--- src/rtl/sdm_pkg.sv ---
// sdm_pkg: shared definitions for the multi-channel sigma-delta DAC.
//   order_e      modulator order encoding (ORDER_1 / ORDER_2)
//   int_width    width of the 2nd-order integrators for a given sample width
//   midscale     offset-binary midscale, also the feedback magnitude
//   clamp_bound  magnitude limit applied to the 2nd-order input for stability
package sdm_pkg;

    typedef enum logic {
        ORDER_1 = 1'b0,
        ORDER_2 = 1'b1
    } order_e;

    function automatic int int_width(input int width);
        return width + 3;
    endfunction

    function automatic int midscale(input int width);
        return 1 << (width - 1);
    endfunction

    function automatic int clamp_bound(input int width);
        return 1 << (width - 2);
    endfunction

endpackage

--- src/rtl/sdm_channel.sv ---
// sdm_channel: one sigma-delta modulator, 1st or 2nd order.
//   clk, rst_n  clock and asynchronous active-low reset
//   i_en        enable; when low all state is held at zero
//   i_clr       synchronous clear of integrators and output
//   i_order     active modulator order
//   i_cur       current offset-binary sample
//   o_dout      registered 1-bit pulse-density output
module sdm_channel
    import sdm_pkg::*;
#(
    parameter int WIDTH = 16
) (
    input  logic             clk,
    input  logic             rst_n,
    input  logic             i_en,
    input  logic             i_clr,
    input  order_e           i_order,
    input  logic [WIDTH-1:0] i_cur,
    output logic             o_dout
);

    localparam int IW = int_width(WIDTH);
    // Two guard bits so v2 + v1 - y never wraps before saturation.
    localparam int SW = IW + 2;

    localparam logic signed [SW-1:0] C_MID      = SW'(midscale(WIDTH));
    localparam logic signed [SW-1:0] C_CLAMP_HI = SW'(clamp_bound(WIDTH));
    localparam logic signed [SW-1:0] C_CLAMP_LO = SW'(-clamp_bound(WIDTH));
    localparam logic signed [SW-1:0] C_SAT_HI   = SW'((1 << (IW - 1)) - 1);
    localparam logic signed [SW-1:0] C_SAT_LO   = SW'(-(1 << (IW - 1)));

    // The 1st-order accumulator keeps only the low WIDTH bits; its carry
    // is the output bit and lives in r_dout.
    logic [WIDTH-1:0]     r_acc;
    logic signed [IW-1:0] r_v1;
    logic signed [IW-1:0] r_v2;
    logic                 r_dout;

    logic [WIDTH:0]       w_acc_sum;
    logic signed [SW-1:0] w_x_raw;
    logic signed [SW-1:0] w_x;
    logic signed [SW-1:0] w_y;
    logic signed [SW-1:0] w_v1_sum;
    logic signed [SW-1:0] w_v2_sum;
    logic signed [IW-1:0] w_v1_next;
    logic signed [IW-1:0] w_v2_next;

    function automatic logic signed [IW-1:0] sat(input logic signed [SW-1:0] v);
        if (v > C_SAT_HI)      return C_SAT_HI[IW-1:0];
        else if (v < C_SAT_LO) return C_SAT_LO[IW-1:0];
        else                   return v[IW-1:0];
    endfunction

    always_comb begin
        w_acc_sum = {1'b0, r_acc} + {1'b0, i_cur};
        w_x_raw   = $signed({{(SW-WIDTH){1'b0}}, i_cur}) - C_MID;
        // NOTE: every path assigns w_x, so this if/else chain cannot infer a latch.
        if (w_x_raw > C_CLAMP_HI)      w_x = C_CLAMP_HI;
        else if (w_x_raw < C_CLAMP_LO) w_x = C_CLAMP_LO;
        else                           w_x = w_x_raw;
        w_y       = r_dout ? C_MID : -C_MID;
        w_v1_sum  = $signed({{2{r_v1[IW-1]}}, r_v1}) + w_x - w_y;
        // v2 integrates the old v1, not the freshly computed one.
        w_v2_sum  = $signed({{2{r_v2[IW-1]}}, r_v2})
                  + $signed({{2{r_v1[IW-1]}}, r_v1}) - w_y;
        w_v1_next = sat(w_v1_sum);
        w_v2_next = sat(w_v2_sum);
    end

    // NOTE: non-blocking assignments make every register sample pre-edge values.
    always_ff @(posedge clk or negedge rst_n) begin
        if (!rst_n) begin
            r_acc  <= '0;
            r_v1   <= '0;
            r_v2   <= '0;
            r_dout <= 1'b0;
        end else if (!i_en || i_clr) begin
            r_acc  <= '0;
            r_v1   <= '0;
            r_v2   <= '0;
            r_dout <= 1'b0;
        end else if (i_order == ORDER_1) begin
            r_acc  <= w_acc_sum[WIDTH-1:0];
            r_dout <= w_acc_sum[WIDTH];
        end else begin
            r_v1   <= w_v1_next;
            r_v2   <= w_v2_next;
            r_dout <= ~w_v2_next[IW-1];
        end
    end

    assign o_dout = r_dout;

endmodule

--- src/rtl/sdm_dac_mc.sv ---
// sdm_dac_mc: multi-channel sigma-delta audio DAC with a one-frame input buffer.
//   clk, rst_n    clock (modulator rate) and asynchronous active-low reset
//   en            modulator enable
//   order2        0 = 1st order, 1 = 2nd order; taken at frame boundaries
//   s_valid       input frame valid
//   s_ready       pending buffer empty
//   s_data        frame, channel k at [k*WIDTH +: WIDTH], offset binary
//   underrun_clr  clears the underrun flag
//   dout          registered PDM outputs, one per channel
//   frame_strobe  one-cycle pulse after each frame load
//   underrun      sticky: a boundary found no pending frame
module sdm_dac_mc
    import sdm_pkg::*;
#(
    parameter int WIDTH    = 16,
    parameter int CHANNELS = 2,
    parameter int OSR_LOG2 = 10
) (
    input  logic                      clk,
    input  logic                      rst_n,
    input  logic                      en,
    input  logic                      order2,
    input  logic                      s_valid,
    output logic                      s_ready,
    input  logic [CHANNELS*WIDTH-1:0] s_data,
    input  logic                      underrun_clr,
    output logic [CHANNELS-1:0]       dout,
    output logic                      frame_strobe,
    output logic                      underrun
);

    logic [OSR_LOG2-1:0]       r_cnt;
    logic                      r_pend_full;
    logic [CHANNELS*WIDTH-1:0] r_pend;
    logic [CHANNELS*WIDTH-1:0] r_cur;
    order_e                    r_order_q;
    logic                      r_frame_strobe;
    logic                      r_underrun;

    order_e                    w_order_in;
    logic                      w_boundary;
    logic                      w_xfer;
    logic                      w_order_chg;
    logic [CHANNELS-1:0]       w_dout;

    assign w_order_in  = order_e'(order2);
    assign w_boundary  = en && (r_cnt == {OSR_LOG2{1'b1}});
    assign w_xfer      = s_valid && !r_pend_full;
    assign w_order_chg = w_boundary && (w_order_in != r_order_q);

    always_ff @(posedge clk or negedge rst_n) begin
        if (!rst_n)   r_cnt <= '0;
        else if (!en) r_cnt <= '0;
        else          r_cnt <= r_cnt + OSR_LOG2'(1);
    end

    // NOTE: the sample buffers are plain registers, so they take the reset like all other state.
    // A boundary with a full buffer empties it; s_ready is low then, so a
    // transfer can never collide with the copy.
    always_ff @(posedge clk or negedge rst_n) begin
        if (!rst_n) begin
            r_pend_full <= 1'b0;
            r_pend      <= '0;
            r_cur       <= '0;
        end else if (w_boundary && r_pend_full) begin
            r_cur       <= r_pend;
            r_pend_full <= 1'b0;
        end else if (w_xfer) begin
            r_pend      <= s_data;
            r_pend_full <= 1'b1;
        end
    end

    always_ff @(posedge clk or negedge rst_n) begin
        if (!rst_n) begin
            r_frame_strobe <= 1'b0;
            r_underrun     <= 1'b0;
            r_order_q      <= ORDER_1;
        end else begin
            r_frame_strobe <= w_boundary && r_pend_full;
            // Setting wins over a same-cycle clear.
            if (w_boundary && !r_pend_full) r_underrun <= 1'b1;
            else if (underrun_clr)          r_underrun <= 1'b0;
            if (w_boundary) r_order_q <= w_order_in;
        end
    end

    for (genvar k = 0; k < CHANNELS; k++) begin : g_ch
        sdm_channel #(
            .WIDTH (WIDTH)
        ) u_ch (
            .clk     (clk),
            .rst_n   (rst_n),
            .i_en    (en),
            .i_clr   (w_order_chg),
            .i_order (r_order_q),
            .i_cur   (r_cur[k*WIDTH +: WIDTH]),
            .o_dout  (w_dout[k])
        );
    end

    assign s_ready      = !r_pend_full;
    assign dout         = w_dout;
    assign frame_strobe = r_frame_strobe;
    assign underrun     = r_underrun;

endmodule

--- config.mk ---
export PLATFORM = ihp-sg13g2
export DESIGN_NAME = sdm_dac_mc
export DESIGN_NICKNAME = d
export VERILOG_FILES = /design/src/rtl/sdm_pkg.sv /design/src/rtl/sdm_channel.sv /design/src/rtl/sdm_dac_mc.sv
export SDC_FILE = /design/constraint.sdc
export NUM_CORES = 1
export LEC_CHECK = 0
export BUFFER_PORTS_ARGS = -buffer_cell sg13g2_buf_2
export CAP_MARGIN = 5
export CORE_ASPECT_RATIO = 0.75
export CORE_UTILIZATION = 53
export CTS_CLUSTER_DIAMETER = 40
export DETAILED_ROUTE_END_ITERATION = 8
export PLACE_DENSITY = 0.82
export SLEW_MARGIN = 25
export SYNTH_ARGS = -nofsm -noshare
export SYNTH_HDL_FRONTEND = slang
export SYNTH_SLANG_ARGS = --single-unit
export TNS_END_PERCENT = 1
--- constraint.sdc ---
create_clock -name clk -period 3.4 [get_ports clk]
set_input_delay 0.68 -clock clk [delete_from_list [all_inputs] [get_ports clk]]
set_output_delay 0.68 -clock clk [all_outputs]
set_load 0.1 [all_outputs]
==> impl_metrics.csv, run 1 <==
group,metric,value,unit
critical_path,worstPathRequired,3.65,ns
placed_design,pre_cts_ws,0.296,ns
cells_and_area,final_cells,2006,
power_and_ir_drop,ir_worst_vdd,6.66,mV
route,remaining_drc_errors,0,
route,dr.pass1.iters,5,
placed_design,dp_hpwl,41100,um
placed_design,port_buffers,42,
global_route,grt_use_metal4,0.00441,
floorplanning,taps,0,
timing,rsz0062_at_grt,"yes",
cells_and_area,drive_above_1_share,0.0558,
timing,worst_pin_slew,0.485,ns
cells_and_area,multiInputGateArea,15000,sq um
route,wl_metal3,25700,um
global_route,grt_pass1_wl,86700,um
clock_tree,cts_tree,"done",
critical_path,r2r_setup_slack,0.25,ns
critical_path,arrival,3.39,ns
power_and_ir_drop,p_leak,1560,nW
critical_path,worst_setup_path_end_kind,"register",
placed_design,placedCellCount,1950,
yosys,syn_avg_cell_area,13.6,sq um
timing,relSlewSlack,0.807,
flow_run,drv_cap,0,
route,drt_iter0_drc,1192,
critical_path,max_stage_delay,0.33,ns
clock_tree,cts_made_buffers,49,
clock_tree,cts.sinks,188,
status,status,"complete, but fails checks",
global_route,grt_antenna_before_repair,0,
clock_tree,cts-root-buf,"buf_8",
global_route,grt_pass1_vias,13600,
route,viasPerCell,7.01,
global_route,gr-total-overflow,0,
critical_path,critPathMaxFanout,8,
timing,fmax,0.318,GHz
route,wl_metal4,3310,um
route,vias,14100,
yosys,synth-seq-area-share,0.342,
clock_tree,cts_buffer_depth,3,
yosys,synth_cell_types,33,
clock_tree,clk_latency,0.38,ns
cells_and_area,fillers,2700,
placed_design,gp_congestion,0.501,
timing,fin_crit_sh,0.926,
timing,finalClockSkew,0.0171,ns
route,wl_per_cell,26.9,um
cells_and_area,final-seq-area,9210,sq um
critical_path,crit_chain,"nor4_1 > nand4_1 > a21oi_1 > buf_1 > and2_1 > nor3_1 > nand3b_1 > a221oi_1 > or3_1 > nand4_1 > a21oi_2 > buf_1 > a21oi_1 > o21ai_1 > a21oi_1",
global_route,grt_max_degree,17,
timing,fin_ws,0.252,ns
floorplanning,die_y,230,um
cells_and_area,area_growth,2.92,%
cells_and_area,nNetsFinal,2042,
global_route,metal3_usage,0.173,
critical_path,critPathSlowestCell,"nand4_1",
hold_path,hold_path.class,"reg2reg",
yosys,syn_nets,2022,
floorplanning,die_area,68100,sq um
floorplanning,ioPinCount,43,
timing,final-max-slew-violation-count,0,
yosys,synthFlopType,"dfrbpq_1",
cells_and_area,antenna_cells,0,
floorplanning,start_util,0.538,
global_route,top_usage_layer,"Metal2",
floorplanning,row_count,51,
power_and_ir_drop,p_total,6.17,mW
status,violations,"max-fanout violations",
route,routed_wl,54000,um
timing,setup_viol,0,
yosys,yosysWarnings,1,
global_route,grt_use_metal2,0.245,
critical_path,cp_common_cell,"a21oi_1",
floorplanning,core-area,50200,sq um
timing,finalCriticalPeriod,3.15,ns
clock_tree,cts_htree_levels,5,
route,wl_metal2,24900,um
floorplanning,die_w,295,um
route,ant_nets,0,
clock_tree,clkSlewWorstSetupHoldPaths,0.03,ns
global_route,grtUsageTotal,0.104,
power_and_ir_drop,cellPowerDensity,222,nW/um^2
yosys,syn_inst,1984,
timing,drv_fanout,1,
timing,hold_violations,0,
critical_path,critPathKind,"reg2reg",
yosys,ys_seq_elements,188,
clock_tree,cts_hold_buf,0,
yosys,synth_area,27000,sq um
critical_path,start_kind,"register",
per-layer routing:
metal | vias up | share of wire
Metal5 | - | 0.0026
Metal4 | 13 | 0.061
Metal3 | 626 | 0.47
Metal2 | 6521 | 0.46
Metal1 | 6909 | -
metrics by stage:
step | utilization | hold slack [ns] | setup TNS [ns] | area, sq um
2_1_floorplan | - | 0.262 | 0 | 27000
3_3_place_gp | 0.523 | 0.277 | 0 | 26200
3_5_place_dp | 0.523 | 0.280 | 0 | 26200
4_1_cts | 0.553 | 0.288 | 0 | 27700
5_1_grt | 0.553 | 0.304 | -0.00621 | 27800
6_report | 0.553 | 0.282 | 0 | 27800
cell usage in the layout, fill, tap and decap left out:
cell	n
nor2_1	205
nor2b_1	16
a221oi_1	32
nand2_1	186
and3_1	12
nand3_1	97
buf_2	44
buf_4	1
dfrbpq_1	188
nand4_1	53
inv_1	83
nor4_1	21
nand2_2	3
a21o_1	46
xnor2_1	120
nand3b_1	8
or4_1	5
mux2_1	63
and4_1	3
or2_1	41
nor4_2	7
nor3_1	60
nand2b_1	22
and2_1	51
xor2_1	40
buf_8	33
a21oi_1	141
or3_1	12
nor3_2	3
a22oi_1	46
buf_16	16
o21ai_1	175
buf_1	168
a21oi_2	5
cells by family after synthesis:
kind of cell | Yosys count | share of synthesized area
compound gates | 445 | 0.166
buf+inv | 323 | 0.104
flops | 188 | 0.342
xor+xnor | 160 | 0.0861
simple gates | 805 | 0.260
mux | 63 | 0.0424
critical path: cells and delay by family, from the launching register on:
kind / cells / cell delay (ns)
AOI/OAI and AO/OA: 6 / 1.05
DFF: 1 / 0.24
buffers and inverters: 2 / 0.45
and+or+nand+nor: 7 / 1.27
power breakdown:
group / total, mW / internal [mW] / switching [mW]
registers: 3.36 / 3.22 / 0.138
logic: 0.664 / 0.257 / 0.407
clock network: 2.14 / 1.40 / 0.741
total: 6.17 / 4.88 / 1.29
registers in the layout, indices dropped and copies added (netlist names):
| signal | cells |
|---|---|
| frame_strobe | 1 |
| g_ch.u_ch.o_dout | 2 |
| g_ch.u_ch.r_acc | 32 |
| g_ch.u_ch.r_v1 | 38 |
| g_ch.u_ch.r_v2 | 38 |
| r_cnt | 10 |
| r_cur | 32 |
| r_order_q | 1 |
| r_pend | 32 |
| r_pend_full | 1 |
| underrun | 1 |
what timing repair did:
item                       in CTS  in global routing
gates resized for setup         0                  0
setup endpoints to repair       0                  9
setup buffers                   0                  3
cell usage after synthesis (7+ instances only):
cell type    n  area share
inv_1       79       0.016
nand2b_1    22      0.0074
buf_1      151       0.041
mux2_1      63       0.042
a21oi_1    141       0.047
nor4_2       7      0.0057
nor2_1     205       0.055
nor3_1      60       0.020
or3_1       12      0.0057
dfrbpq_1   188        0.34
a221oi_1    32       0.017
nand4_1     53       0.021
and2_1      51       0.017
nor4_1      21      0.0085
nand2_1    186       0.050
o21ai_1    175       0.059
xor2_1      40       0.022
nor2b_1     16      0.0054
a21o_1      46       0.022
xnor2_1    120       0.065
buf_2       42       0.014
or2_1       41       0.014
nand3b_1     8      0.0038
nand3_1     97       0.033
a22oi_1     46       0.019
and3_1      12      0.0057
buf_8       17       0.015
buf_4       34       0.018
final timing paths:
check | start | end | depth (start not counted)
max | r_cur[10]$_DFFE_PN0P_ | g_ch[0].u_ch.r_v1[0]$_DFFE_PN0P_ | 15
min | r_pend[6]$_DFFE_PN0P_ | r_cur[6]$_DFFE_PN0P_ | 2
max reg2reg | r_cur[10]$_DFFE_PN0P_ | g_ch[0].u_ch.r_v1[0]$_DFFE_PN0P_ | 15
min reg2reg | r_pend[6]$_DFFE_PN0P_ | r_cur[6]$_DFFE_PN0P_ | 2
max in group asynchronous | rst_n | g_ch[1].u_ch.r_v1[3]$_DFFE_PN0P_ | 5
min in group asynchronous | rst_n | r_pend[2]$_DFFE_PN0P_ | 1
layout make-up:
cell class | instances | share of cell area
Clock inverter | 4 | 0.000784
Sequential cell | 188 | 0.332
Inverter | 79 | 0.0155
Timing Repair Buffer | 213 | 0.0588
Multi-Input combinational cell | 1473 | 0.539
Clock buffer | 49 | 0.0542
No activity file was read; power rests on OpenSTA's default activity.
==> inputs of run 2 (changes only) <==
--- a/config.mk
+++ b/config.mk
@@ -11,9 +11,10 @@
 export CORE_UTILIZATION = 53
 export CTS_CLUSTER_DIAMETER = 40
 export DETAILED_ROUTE_END_ITERATION = 8
-export PLACE_DENSITY = 0.82
+export PLACE_DENSITY = 0.74
 export SLEW_MARGIN = 25
 export SYNTH_ARGS = -nofsm -noshare
 export SYNTH_HDL_FRONTEND = slang
+export SYNTH_HIERARCHICAL = 1
 export SYNTH_SLANG_ARGS = --single-unit
 export TNS_END_PERCENT = 1
==> impl_metrics.csv, run 2 <==
group,metric,value,unit
global_route,gr-total-overflow,0,
hold_path,hold_path.class,"reg2reg",
global_route,grt_use_metal2,0.229,
yosys,syn_avg_cell_area,13.5,sq um
cells_and_area,area_growth,4.91,%
global_route,grt_antenna_before_repair,0,
critical_path,max_stage_delay,0.42,ns
flow_run,drv_cap,0,
cells_and_area,final_cell_mix,"o21ai_1, nor2_1, nand2_1",
global_route,grt_pass1_vias,14500,
floorplanning,die_w,300,um
global_route,top_usage_layer,"Metal2",
critical_path,reg2regPathDepth,14,
critical_path,arrival,3.30,ns
critical_path,critPathKind,"reg2reg",
yosys,synth_top_area_cell,"dfrbpq_1",
clock_tree,cts.sinks,188,
critical_path,critPathSlowestCell,"a221oi_1",
cells_and_area,antenna_cells,0,
timing,rsz0062_at_grt,"no",
yosys,synth-seq-area-share,0.330,
power_and_ir_drop,clkPwrFrac,0.405,
route,ant_nets,0,
critical_path,critPathMaxFanout,8,
yosys,synthFlopType,"dfrbpq_1",
timing,fin_crit_sh,0.899,
global_route,metal3_usage,0.188,
clock_tree,cts-root-buf,"buf_8",
yosys,yosysMostFrequentCell,"o21ai_1",
yosys,synth_cell_types,38,
floorplanning,start_util,0.536,
yosys,yosysWarnings,5,
cells_and_area,nNetsFinal,2193,
floorplanning,die_y,234,um
cells_and_area,final_common_cell,"o21ai_1",
clock_tree,cts_tree,"done",
route,vias,14600,
status,status,"complete, but fails checks",
critical_path,worst_setup_path_end_kind,"register",
cells_and_area,final_cells,2157,
cells_and_area,drive_above_1_share,0.0556,
clock_tree,clk_latency,0.38,ns
global_route,grt_use_metal4,0.00110,
clock_tree,cts_buffer_depth,3,
floorplanning,ioPinCount,43,
power_and_ir_drop,p_total,5.23,mW
route,wl_per_cell,25.9,um
route,viasPerCell,6.76,
timing,finalClockSkew,0.0105,ns
critical_path,worstPathRequired,3.65,ns
yosys,ys_seq_elements,188,
floorplanning,die_area,70000,sq um
timing,finalCriticalPeriod,3.05,ns
route,wl_metal4,1900,um
floorplanning,core-area,52000,sq um
critical_path,start_kind,"register",
power_and_ir_drop,combPwrFrac,0.018,
yosys,syn_inst,2068,
yosys,syn_nets,2106,
floorplanning,row_count,52,
clock_tree,cts_made_buffers,49,
critical_path,crit_path_start,"r_cur[0]$_DFFE_PN0P_",
floorplanning,taps,0,
power_and_ir_drop,cellPowerDensity,179,nW/um^2
timing,fmax,0.327,GHz
global_route,grtUsageTotal,0.104,
clock_tree,cts_resized,0,
yosys,synthTopCellsByArea,"dfrbpq_1, o21ai_1, nor2_1, xnor2_1, mux2_1",
placed_design,port_buffers,42,
clock_tree,clkSlewWorstSetupHoldPaths,0.03,ns
route,wl_metal2,26100,um
clock_tree,cts_setup_buffers,0,
global_route,grt_max_degree,17,
critical_path,reg2reg_to,"g_ch[0].u_ch/r_acc[14]$_DFFE_PN0P_",
timing,final-max-slew-violation-count,0,
critical_path,cp-endpoint,"g_ch[0].u_ch/r_acc[14]$_DFFE_PN0P_",
route,wl_metal3,27700,um
yosys,synthDominantCellAreaShare,0.330,
clock_tree,cts_hold_buf,0,
route,dr.pass1.iters,5,
placed_design,placedCellCount,2104,
cells_and_area,top_regs,"g_ch.u_ch/r_v1 x38, g_ch.u_ch/r_v2 x38",
route,drt_iter0_drc,1008,
yosys,synth_common_cells,"o21ai_1, nor2_1, nand2_1, dfrbpq_1, a21oi_1",
power_and_ir_drop,p_leak,1580,nW
placed_design,gp_congestion,0.496,
route,routed_wl,55800,um
critical_path,crit_chain,"buf_1 > a21oi_1 > o21ai_1 > a221oi_1 > nor3_1 > nor4_1 > nand4_1 > a21oi_1 > o21ai_1 > a221oi_1 > o21ai_1 > xnor2_1 > a21o_1 > a21oi_1",
timing,drv_fanout,1,
timing,fin_ws,0.345,ns
timing,setup_viol,0,
critical_path,r2r-start,"r_cur[0]$_DFFE_PN0P_",
placed_design,dp_hpwl,43600,um
timing,worst_pin_slew,0.464,ns
timing,fin_hold_ws,0.309,ns
cells_and_area,final-seq-area,9210,sq um
power_and_ir_drop,ir_worst_vdd,4.03,mV
critical_path,r2r_setup_slack,0.35,ns
power_and_ir_drop,intPower,4.44,mW
power_and_ir_drop,p_seq_frac,0.578,
power_and_ir_drop,p_sw,785,uW
cells_and_area,multiInputGateArea,16400,sq um
yosys,synth_area,27900,sq um
timing,finalSetupTns,0,ns
status,violations,"max-fanout violations",
timing,relSlewSlack,0.815,
cells_and_area,fillers,2829,
global_route,grt_pass1_wl,90300,um
power_and_ir_drop,swShare,0.150,
clock_tree,cts_htree_levels,5,
route,remaining_drc_errors,0,
placed_design,pre_cts_ws,0.426,ns
timing,hold_violations,0,
## run 2: changes by cell type after synthesis, moves of 16 or more
cell,previous run,this run
nor2b_1,16,45
nand3_1,97,115
nor2_1,205,223
nand4_1,53,31
nor3_1,60,44
o21ai_1,175,226
buf_2,42,24
buf_1,151,135
## run 2: layer usage
| layer | part of all wire | up-vias |
|---|---|---|
| Metal3 | 0.50 | 475 |
| Metal2 | 0.47 | 6644 |
| Metal4 | 0.034 | 10 |
| Metal1 | - | 7460 |
| Metal5 | 0.0010 | - |
## run 2: worst min-delay path by stage
stage | slack [ns] | startpoint | to | cells past startpoint
finish | 0.31 | r_pend[28]$_DFFE_PN0P_ | r_cur[28]$_DFFE_PN0P_ | 1
global route | 0.32 | r_pend[28]$_DFFE_PN0P_ | r_cur[28]$_DFFE_PN0P_ | 1
CTS | 0.31 | r_pend[28]$_DFFE_PN0P_ | r_cur[28]$_DFFE_PN0P_ | 1
detailed placement | 0.31 | r_pend[4]$_DFFE_PN0P_ | r_cur[4]$_DFFE_PN0P_ | 1
global placement | 0.30 | r_pend[19]$_DFFE_PN0P_ | r_cur[19]$_DFFE_PN0P_ | 1
floorplan | 0.29 | r_cnt[0]$_DFF_PN0_ | r_cnt[0]$_DFF_PN0_ | 1
## run 2: kinds of logic after synthesis
| group | after synthesis | share of synthesized area |
|---|---|---|
| AO/OA/AOI/OAI | 526 | 0.190 |
| XOR/XNOR | 141 | 0.0734 |
| AND/OR/NAND/NOR | 863 | 0.270 |
| flip-flops | 188 | 0.330 |
| buffers and inverters | 268 | 0.0826 |
| multiplexers | 82 | 0.0536 |
## run 2: power groups by stage
stage	clock, mW	sequential, mW	combinational, mW
after floorplan	0	3.05	0.0293
after global placement	0	3.05	0.0901
after detailed placement	0	3.05	0.0915
after CTS	2.14	3.02	0.0923
after global routing	2.23	3.02	0.102
final	2.12	3.02	0.0922
## run 2: stage by stage
stage               area (sq um)  utilization
floorplan                  27900            -
global placement           27700        0.533
detailed placement         27700        0.533
CTS                        29200        0.563
global route               29200        0.563
finish                     29200        0.563
## run 2: area by class of cell
class | count | share of cell area
clock inverters | 4 | 0.000745
clock buffers | 49 | 0.0514
flip-flops and latches | 188 | 0.315
repair buffers | 227 | 0.0589
inverters | 77 | 0.0145
multi-input cells | 1612 | 0.560
## run 2: worst max-delay path, delay by kind of cell, from the launching register on
kind / cells / cell delay (ns)
flip-flops: 1 / 0.20
AO/OA/AOI/OAI: 9 / 1.84
XOR/XNOR: 1 / 0.13
buffers and inverters: 1 / 0.17
AND/OR/NAND/NOR: 3 / 0.59
